[config.mk]
export PLATFORM = ihp-sg13g2
export DESIGN_NAME = relay_encode
export DESIGN_NICKNAME = d
export VERILOG_FILES = /design/src/rtl/relay_encode.sv
export SDC_FILE = /design/constraint.sdc
export NUM_CORES = 1
export LEC_CHECK = 0
export ABC_AREA = 1
export BUFFER_PORTS_ARGS = -buffer_cell sg13g2_buf_4
export CAP_MARGIN = 20
export CORE_ASPECT_RATIO = 1.1
export CORE_MARGIN = 20
export CORE_UTILIZATION = 47
export DETAILED_ROUTE_END_ITERATION = 8
export GPL_ROUTABILITY_DRIVEN = 1
export HOLD_SLACK_MARGIN = 0.02
export PLACE_DENSITY_LB_ADDON = 0.08
export REMOVE_ABC_BUFFERS = 1
export SLEW_MARGIN = 20
export SYNTH_ARGS = -nofsm -noshare
export SYNTH_HDL_FRONTEND = slang
export SYNTH_SLANG_ARGS = --single-unit
[constraint.sdc]
create_clock -name clk -period 1.2 [get_ports clk]
set_clock_uncertainty 0.05 [all_clocks]
set_input_delay 0.24 -clock clk [delete_from_list [all_inputs] [get_ports clk]]
set_output_delay 0.24 -clock clk [all_outputs]
set_load 0.02 [all_outputs]
[src/rtl/relay_encode.sv]
// Oversampled serial transmitter: start '1', DATA_BITS MSB-first, optional even parity, then a low gap.
// Optional parity bit is compiled in with `define RELAY_ENCODE_PARITY_EN.
module relay_encode #(
  parameter int SAMPLES_PER_BIT = 64,
  parameter int DATA_BITS       = 8,
  parameter int GAP_BITS        = 2
) (
  input  logic                 clk,
  input  logic                 reset,
  input  logic [DATA_BITS-1:0] tx_data,
  input  logic                 tx_valid,
  output logic                 tx_ready,
  output logic                 data_out,
  output logic                 busy,
  output logic                 frame_done
);

  localparam int SW = (SAMPLES_PER_BIT > 1) ? $clog2(SAMPLES_PER_BIT) : 1;
  localparam int BW = (DATA_BITS > 1) ? $clog2(DATA_BITS) : 1;
  localparam int GW = $clog2(GAP_BITS + 1);
  localparam logic [SW-1:0] CNT_LAST = SW'(SAMPLES_PER_BIT - 1);
  localparam logic [BW-1:0] BIT_LAST = BW'(DATA_BITS - 1);
  localparam logic [GW-1:0] GAP_LAST = GW'(GAP_BITS - 1);

  typedef enum logic [2:0] {
    IDLE   = 3'd0,
    START  = 3'd1,
    DATA   = 3'd2,
`ifdef RELAY_ENCODE_PARITY_EN
    PARITY = 3'd3,
`endif
    GAP    = 3'd4
  } state_t;

  state_t               state_q, state_d;
  logic [SW-1:0]        cnt_q, cnt_d;
  logic [BW-1:0]        bit_q, bit_d;
  logic [GW-1:0]        gap_q, gap_d;
  logic [DATA_BITS-1:0] shift_q, shift_d;
  logic                 data_out_q, data_out_d;
  logic                 tx_ready_q, tx_ready_d;
  logic                 busy_q, busy_d;
  logic                 frame_done_q, frame_done_d;
  logic                 bit_end;
`ifdef RELAY_ENCODE_PARITY_EN
  logic                 parity_q, parity_d;
`endif

  assign bit_end = (cnt_q == CNT_LAST);

  always_comb begin
    state_d = state_q;
    cnt_d   = cnt_q;
    bit_d   = bit_q;
    gap_d   = gap_q;
    shift_d = shift_q;
`ifdef RELAY_ENCODE_PARITY_EN
    parity_d = parity_q;
`endif
    if (state_q != IDLE) cnt_d = bit_end ? '0 : cnt_q + 1'b1;
    case (state_q)
      IDLE: begin
        cnt_d = '0;
        bit_d = '0;
        gap_d = '0;
        if (tx_valid && tx_ready_q) begin
          shift_d = tx_data;
`ifdef RELAY_ENCODE_PARITY_EN
          parity_d = ^tx_data;
`endif
          state_d = START;
        end
      end
      START: if (bit_end) state_d = DATA;
      DATA: begin
        if (bit_end) begin
          shift_d = shift_q << 1;
          if (bit_q == BIT_LAST) begin
`ifdef RELAY_ENCODE_PARITY_EN
            state_d = PARITY;
`else
            state_d = GAP;
`endif
          end else begin
            bit_d = bit_q + 1'b1;
          end
        end
      end
`ifdef RELAY_ENCODE_PARITY_EN
      PARITY: if (bit_end) state_d = GAP;
`endif
      GAP: begin
        if (bit_end) begin
          if (gap_q == GAP_LAST) state_d = IDLE;
          else gap_d = gap_q + 1'b1;
        end
      end
      default: state_d = IDLE;
    endcase

    // Outputs are registered from next-state values so the line only moves at bit boundaries
    data_out_d = 1'b0;
    case (state_d)
      START:  data_out_d = 1'b1;
      DATA:   data_out_d = shift_d[DATA_BITS-1];
`ifdef RELAY_ENCODE_PARITY_EN
      PARITY: data_out_d = parity_d;
`endif
      default: data_out_d = 1'b0;
    endcase
    tx_ready_d   = (state_d == IDLE);
    busy_d       = (state_d != IDLE);
    frame_done_d = (state_d == GAP) && (gap_d == GAP_LAST) && (cnt_d == CNT_LAST);
  end

  always_ff @(posedge clk or posedge reset) begin
    if (reset) begin
      state_q      <= IDLE;
      cnt_q        <= '0;
      bit_q        <= '0;
      gap_q        <= '0;
      shift_q      <= '0;
`ifdef RELAY_ENCODE_PARITY_EN
      parity_q     <= 1'b0;
`endif
      data_out_q   <= 1'b0;
      tx_ready_q   <= 1'b1;
      busy_q       <= 1'b0;
      frame_done_q <= 1'b0;
    end else begin
      state_q      <= state_d;
      cnt_q        <= cnt_d;
      bit_q        <= bit_d;
      gap_q        <= gap_d;
      shift_q      <= shift_d;
`ifdef RELAY_ENCODE_PARITY_EN
      parity_q     <= parity_d;
`endif
      data_out_q   <= data_out_d;
      tx_ready_q   <= tx_ready_d;
      busy_q       <= busy_d;
      frame_done_q <= frame_done_d;
    end
  end

  assign data_out   = data_out_q;
  assign tx_ready   = tx_ready_q;
  assign busy       = busy_q;
  assign frame_done = frame_done_q;

endmodule

==> flow_summary.ini, run 1 <==
[layout]
final_cells = 172
antenna_cells = 0
area_growth_pct = 18.7
final_nets = 183
drive_gt1_share_pct = 21.5

[placement]
numPortBuffers = 14
dpl.cell_count = 160
gp_congestion = 0.489
hpwlAfterDp_um = 2710
place_ws_ns = 0.0342

[clock_network]
cts_tree = done
clock_latency_ns = 0.21
clk_path_buf_depth = 2
cts-hold-fix-buffers = 0
htreeDepth = 2
clk_pin_slew_ns = 0.08
numCtsBuffers = 5
cts_root_buf = buf_2
cts_num_sinks = 26

[timing]
max_freq_mhz = 910
period_share_pct = 91.6
setup_violations = 0
rsz0062_at_grt = false
period_minus_slack_ns = 1.10
worst-slew-pin-transition_ns = 0.187
slew_headroom_pct = 92.5
setup_slack_ns = 0.101
report.final.hold_viol_count = 0
setup_tns_ns = 0
drv_fanout = 0
drv_slew = 0

[logic_synthesis]
synthTopCellsByArea = dfrbpq_1 (59%), nand2_1 (8.0%), inv_1 (6.8%)
yosysSeqAreaShare_pct = 58.8
synth_seq_cells = 26
synth_top_area_share_pct = 58.8
ys_warn_count = 1
ys.flop_type = dfrbpq_1
netlist_area_mm2 = 0.00217
synth_most_common_cell = inv_1
synthDistinctLibCells = 18
syn_avg_cell_area_um2 = 15.9
yosysTopAreaCell = dfrbpq_1
netlist_instances = 136
synth_common_cells = inv_1 (27), dfrbpq_1 (26), nand2_1 (24)

[global_route]
grtUsageTotal_pct = 4.75
grt_pass1_wl_um = 5780
grt_pass1_vias = 958
antenna_found_initial = 0
grt_max_degree = 9
grt_overflow_total = 0

[floorplanning]
ios = 15
fp-row-count = 18
tapCellCount = 0
start_util_pct = 49.5
die_area_mm2 = 0.0117
die_w_um = 105
coreArea_mm2 = 0.00438
dieHeight_um = 111

[route]
vias = 955
drt-initial-drc-count = 67
wl_per_cell_um = 20.6
routed_wl_um = 3540
drt-pass1-iter-count = 4
metal4_wirelength_um = 44
ant_nets = 0
wl_metal3_um = 1330
drc = 0
wl_metal2_um = 2170
post_drt_via_cell_ratio = 5.55

[power]
peakVddDrop_uv = 4720
pwr_density_cell_mw_per_mm2 = 795
p_leak_nw = 123

[critical_path]
cp.arrival_ns = 1.14
cp-start-kind = flop
end_kind = flop
crit_required_ns = 1.24
criticalPathCategory = reg -> reg
worst-path-max-fanout = 5

[job]
maxCapViolCount = 0

[hold_path]
hp-class = in -> reg

[status]
outcome = completed
==> logic make-up after synthesis <==
kind of cell	count (synthesis)	share of synthesized area (%)
AOI/OAI and AO/OA	25	11.0
DFF	26	58.8
xor gates and xnor gates	1	0.670
buffers and inverters	28	7.11
and+or+nand+nor	56	22.5
==> power breakdown <==
part | internal, mW | switching (mW)
registers | 1.40 | 0.0669
clock network | 0.0888 | 0.179
logic | 0.144 | 0.171
total | 1.63 | 0.418
==> routing by layer <==
metal | track usage [%] | vias up | part of all wire [%]
Metal3 | 6.39 | 6 | 37
Metal2 | 13.6 | 420 | 61
Metal4 | 0 | 0 | 1.2
Metal1 | - | 529 | -
Metal5 | 0 | - | 0
==> area by class of cell <==
class,count,area [um2]
timing repair buffer,29,332
multi-input combinational,82,751
clock buffer,5,45.4
inverter,28,154
fill,245,1800
clock inverter,2,10.9
sequential,26,1280
==> worst paths after layout <==
path | endpoint | cells past startpoint | from | slack, ns
hold reg to reg | cnt_q[0]$_DFF_PP0_ | 1 | cnt_q[0]$_DFF_PP0_ | 0.25
min in group asynchronous | bit_q[1]$_DFFE_PP0P_ | 2 | reset | 0.32
setup reg to reg | bit_q[1]$_DFFE_PP0P_ | 7 | cnt_q[2]$_DFF_PP0_ | 0.10
max in group asynchronous | tx_ready$_DFF_PP1_ | 3 | reset | 0.56
setup / recovery | bit_q[1]$_DFFE_PP0P_ | 7 | cnt_q[2]$_DFF_PP0_ | 0.10
hold / removal | shift_q[0]$_DFFE_PP0P_ | 3 | tx_data[0] | 0.13
==> registers in the layout (all words and copies together) (netlist names) <==
signal / cells
state_q: 3
gap_q: 2
data_out: 1
bit_q: 3
shift_q: 8
cnt_q: 6
frame_done: 1
busy: 1
tx_ready: 1
==> stage by stage <==
| step | total power [mW] | utilization (%) | hold slack (ns) | instance area (um2) |
|---|---|---|---|---|
| 6_report | 2.05 | 58.8 | 0.135 | 2570 |
| 5_1_grt | 2.14 | 58.8 | 0.112 | 2570 |
| 4_1_cts | 2.03 | 57.2 | 0.129 | 2500 |
| 3_5_place_dp | 1.78 | 55.9 | 0.232 | 2450 |
| 3_3_place_gp | 1.76 | 55.9 | 0.220 | 2450 |
| 2_1_floorplan | 1.65 | - | 0.206 | 2170 |
==> what timing repair did <==
| item | CTS | global route |
|---|---|---|
| gates resized for setup | 0 | 7 |
| setup buffers | 0 | 6 |
| endpoints found under the setup margin | 0 | 7 |
==> worst max-delay path, cell delays in order, from the launching register on <==
cell and delay, ns:
dfrbpq_2 0.22, nand2_2 0.06, nor3_2 0.17, nand2_2 0.11
nand2_1 0.07, nand3b_1 0.10, buf_4 0.11, o21ai_1 0.09
==> placed cells by master (no fill, tap or decap), types with 3 or more instances in the layout <==
cell / instances
inv_1: 29
dfrbpq_1: 23
nand2_1: 22
buf_4: 16
o21ai_1: 12
buf_1: 10
buf_2: 8
a21oi_1: 7
nor2_1: 7
a22oi_1: 6
nor3_1: 6
nand2_2: 5
nand3_1: 3
nand4_1: 3
nor2b_1: 3
dfrbpq_2: 3
No activity file was read; power rests on OpenSTA's default activity.
==> run 2, diff against run 1 <==
Settings changed: ABC_AREA 1 to not set.
==> run 2 against run 1 <==
Against the previous run:
- setup slack lost 0.020 ns
- maximum frequency shrank 1.8%
- final area shrank 0.78%
- register-to-register slack lost 0.02 ns
- first-iteration DRC count shrank 39%
- die area grew 1.5%
- synthesized area grew 2.3%
- critical endpoint is now busy$_DFF_PP0_
==> flow_summary.ini, run 2 <==
[timing]
setup_violations = 0
drv_fanout = 0
worst-slew-pin-transition_ns = 0.186
period_share_pct = 93.2
setup_slack_ns = 0.0814
max_freq_mhz = 894
period_minus_slack_ns = 1.12
slew_headroom_pct = 92.6
drv_slew = 0
report.final.hold_viol_count = 0

[critical_path]
criticalPathCategory = reg -> reg
max_stage_delay_ns = 0.23
cp.buffers_inverters = 1
crit_slowest_cell = and4_2
crit_required_ns = 1.21
cp.arrival_ns = 1.13
path_cells = and4_2 -> nand4_1 -> a22oi_1 -> buf_1 -> nand3_1
end_kind = flop
critPathTopFamily = simple AND/OR/NAND/NOR gates
worst-path-max-fanout = 7
cp-start-kind = flop

[status]
outcome = completed

[placement]
place_ws_ns = 0.0513
placed_area_mm2 = 0.00247
gp_congestion = 0.464
numPortBuffers = 14
hpwlAfterDp_um = 2670

[layout]
drive_gt1_share_pct = 18.2
final_common_cell = dfrbpq_1
final_nets = 170
final_cell_mix = dfrbpq_1 (23), inv_1 (19), buf_4 (14), buf_1 (14), o21ai_1 (11)
top_register = shift_q
largest_reg_flops = 8
antenna_cells = 0
post-route-cell-area_mm2 = 0.00255
top_regs = shift_q x8, cnt_q x6
area_growth_pct = 15.0

[global_route]
grt_pass1_vias = 969
grtUsageTotal_pct = 4.42
antenna_found_initial = 0
grt_max_degree = 9
grt_pass1_wl_um = 5620
grt_overflow_total = 0

[clock_network]
cts-hold-fix-buffers = 0
htreeDepth = 2
clk_path_buf_depth = 2
cts_root_buf = buf_2
numCtsBuffers = 5
clock_latency_ns = 0.20
cts_tree = done
clk_pin_slew_ns = 0.07
cts_num_sinks = 26

[floorplanning]
tapCellCount = 0
die_area_mm2 = 0.0118
dieHeight_um = 112
die_w_um = 106
coreArea_mm2 = 0.00444
start_util_pct = 50.0
fp-row-count = 18
ios = 15

[route]
drc = 0
post_drt_via_cell_ratio = 6.08
ant_nets = 0
vias = 966
routed_wl_um = 3370
drt-initial-drc-count = 41
wl_per_cell_um = 21.2
wl_metal3_um = 1490
wl_metal2_um = 1780
metal4_wirelength_um = 93
drt-pass1-iter-count = 4

[logic_synthesis]
yosysTopAreaCell = dfrbpq_1
netlist_area_mm2 = 0.00222
yosysSeqAreaShare_pct = 57.4
netlist_instances = 126
synth_seq_cells = 26
synth_common_cells = dfrbpq_1 (26), inv_1 (17), nor2_1 (11), o21ai_1 (11), a21oi_1 (9)
ys_warn_count = 1
synthDistinctLibCells = 23
synth_most_common_cell = dfrbpq_1
synth_top_area_share_pct = 57.4
ys.flop_type = dfrbpq_1
syn_avg_cell_area_um2 = 17.6
synthTopCellsByArea = dfrbpq_1 (57%), o21ai_1 (4.5%), inv_1 (4.2%)

[hold_path]
hp-class = in -> reg

[power]
peakVddDrop_uv = 4420
p_leak_nw = 129
pwr_density_cell_mw_per_mm2 = 858

[job]
maxCapViolCount = 0
## run 2: changes by cell type in the layout (fill, tap and decap cells not counted), sizes merged, moves of 3 or more
cell   before  now
nand2      27    6
nor3        8    3
and2        0    4
nor2b       3    0
nand3       3    7
inv        30   19
## run 2: report_power, final
group	internal, mW	switching, mW
registers	1.49	0.0864
logic	0.170	0.185
clock network	0.0889	0.169
## run 2: cell type report
class                   instances  area (um2)
clock buffers                   5        45.4
repair buffers                 31         347
fillers                       253        1890
inverters                      17        92.5
clock inverters                 2        10.9
multi-input cells              78         778
flip-flops and latches         26        1280
## run 2: path summary, 6_finish.rpt
check	slack (ns)	to	startpoint	cells after the start
setup / recovery	0.08	busy$_DFF_PP0_	cnt_q[4]$_DFF_PP0_	5
hold / removal	0.14	shift_q[0]$_DFFE_PP0P_	tx_data[0]	3
setup reg to reg	0.08	busy$_DFF_PP0_	cnt_q[4]$_DFF_PP0_	5
hold reg to reg	0.26	shift_q[0]$_DFFE_PP0P_	shift_q[0]$_DFFE_PP0P_	2
max in group asynchronous	0.57	state_q[0]$_DFF_PP0_	reset	3
min in group asynchronous	0.33	bit_q[1]$_DFFE_PP0P_	reset	2
## run 2: metal layers
metal   up-vias  share of wire, %  global-route usage [%]
Metal5        -                 0                       0
Metal4        0               2.8                       0
Metal3       22                44                    7.09
Metal2      429                53                    11.1
Metal1      515                 -                       -
## run 2: cells by family after synthesis
logic type | synth area share, %
AOI/OAI and AO/OA | 12.7
buffers and inverters | 7.77
and+or+nand+nor | 18.8
xor gates and xnor gates | 3.27
DFF | 57.4
## run 2: timing repair
item,CTS,global route
resized for setup,0,5
setup buffers,0,2
setup endpoints to repair,0,9
## run 2: through the flow
stage	std cells	util, %	power [mW]	TNS, ns	hold slack (ns)
floorplan	121	-	1.80	0	0.223
global placement	150	55.6	1.93	0	0.241
detailed placement	150	55.6	1.94	0	0.240
CTS	157	56.9	2.19	0	0.132
global route	159	57.5	2.30	-0.00148	0.127
finish	159	57.5	2.19	0	0.144
## run 2: worst min-delay path: stages
cell and delay [ns]:
buf_4 0.06, nand2_1 0.03, o21ai_1 0.04
==> run 3, diff against run 2 <==
Settings changed: CORE_UTILIZATION 47 to 30.
==> run 3 against run 2 <==
Against the previous run:
- setup slack better by 0.010 ns
- sequential power hardly changed
- first-iteration DRC count is 39% higher
- count of clock-buffer cells in the layout stayed put
- critical endpoint unchanged
==> flow_summary.ini, run 3 (synthesized netlist as in run 2, its figures left out) <==
[status]
outcome = completed

[route]
ant_nets = 0
wl_metal3_um = 1590
wl_metal2_um = 2140
routed_wl_um = 3780
vias = 971
wl_per_cell_um = 23.6
post_drt_via_cell_ratio = 6.07
drt-initial-drc-count = 57
drt-pass1-iter-count = 4
drc = 0
metal4_wirelength_um = 55

[timing]
drv_slew = 0
drv_fanout = 0
finalHoldWorstSlack_ns = 0.152
period_share_pct = 92.4
report.final.hold_viol_count = 0
slew_headroom_pct = 90.0
worst-slew-pin-transition_ns = 0.251
max_freq_mhz = 902
setup_violations = 0
period_minus_slack_ns = 1.11

[global_route]
grt_pass1_wl_um = 6270
grtUsageTotal_pct = 3.55
grt_overflow_total = 0
grt_pass1_vias = 1075
grt_max_degree = 9
antenna_found_initial = 0

[layout]
largest_reg_flops = 8
antenna_cells = 0
area_growth_pct = 16.4
top_regs = shift_q x8, cnt_q x6
fin_util_pct = 36.4
final_nets = 171
top_register = shift_q
final_cell_mix = dfrbpq_1 (24), inv_1 (19), buf_4 (19), buf_1 (14)
fillers = 465
final_common_cell = dfrbpq_1
drive_gt1_share_pct = 17.5

[power]
pwr_density_cell_mw_per_mm2 = 884
p_leak_nw = 292
combPwrFrac_pct = 16.4
pwr-share-clk_pct = 14.7
switchingPower_mw = 0.455
peakVddDrop_uv = 3680
intPower_mw = 1.83
switching_share_pct = 19.9
p_seq_share_pct = 68.9

[critical_path]
crit_path_start = cnt_q[4]$_DFF_PP0_
cp-start-kind = flop
rr_endpoint = busy$_DFF_PP0_
crit_required_ns = 1.21
cp.arrival_ns = 1.12
worst-path-max-fanout = 7
reg2regPathDepth = 5
timing.rr.start = cnt_q[4]$_DFF_PP0_
criticalPathCategory = reg -> reg
end_kind = flop
rrSetupSlack_ns = 0.09

[hold_path]
min_from = tx_data[0]
min_to = shift_q[0]$_DFFE_PP0P_
hp-class = in -> reg
min_path_cells = 3

[clock_network]
numCtsBuffers = 5
post-cts-setup-buffers = 0
cts_root_buf = buf_4
clk_pin_slew_ns = 0.05
cts-hold-fix-buffers = 0
cts_tree = done
cts_num_sinks = 26
htreeDepth = 2
clock_latency_ns = 0.19
clk_path_buf_depth = 2
cts_resized = 0

[floorplanning]
start_util_pct = 31.3
coreArea_mm2 = 0.00709
die_w_um = 122
tapCellCount = 0
dieHeight_um = 130
die_area_mm2 = 0.0159
ios = 15
fp-row-count = 23

[placement]
hpwlAfterDp_um = 2970
gp_congestion = 0.454
numPortBuffers = 14

[job]
maxCapViolCount = 0
run 3: worst max path at each step:
stage,cells after the start,endpoint,slack (ns)
global route,5,busy$_DFF_PP0_,-0.002
CTS,5,busy$_DFF_PP0_,0.04
global placement,4,data_out$_DFF_PP0_,0.07
detailed placement,4,data_out$_DFF_PP0_,0.05
floorplan,4,frame_done$_DFF_PP0_,0.04
finish,5,busy$_DFF_PP0_,0.09
run 3: cell type report:
cell class | count | area [um2] | share of cell area (%)
Clock buffer | 5 | 72.6 | 2.81
Clock inverter | 2 | 10.9 | 0.421
Inverter | 17 | 92.5 | 3.58
Multi-Input combinational cell | 78 | 775 | 30.0
Sequential cell | 26 | 1280 | 49.4
Timing Repair Buffer | 32 | 356 | 13.8
run 3: metrics by stage:
stage / instances / setup TNS [ns] / area, um2 / worst slack, ns / total power, mW
after floorplan: 121 / 0 / 2140 / 0.0363 / 1.80
after global placement: 153 / 0 / 2490 / 0.0680 / 1.96
after detailed placement: 153 / 0 / 2490 / 0.0529 / 1.96
after CTS: 160 / 0 / 2580 / 0.0384 / 2.30
after global routing: 160 / -0.00157 / 2580 / -0.00157 / 2.40
final: 160 / 0 / 2580 / 0.0916 / 2.28
run 3: per-layer routing:
| metal | vias to the layer above | share of wire (%) | track usage (%) |
|---|---|---|---|
| Metal1 | 518 | - | - |
| Metal2 | 444 | 57 | 8.58 |
| Metal3 | 9 | 42 | 5.83 |
| Metal4 | 0 | 1.5 | 0 |
| Metal5 | - | 0 | 0 |
run 3: power by group through the flow:
stage	Sequential [mW]	Combinational, mW	Clock, mW
finish	1.57	0.374	0.336
global route	1.59	0.428	0.377
CTS	1.57	0.379	0.351
detailed placement	1.59	0.375	0
global placement	1.58	0.373	0
floorplan	1.60	0.202	0
run 3: critical path: stages, from the launching register on:
cell,delay [ns]
dfrbpq_2,0.20
and4_2,0.23
nand4_1,0.13
a22oi_1,0.16
buf_2,0.13
nand3_1,0.08
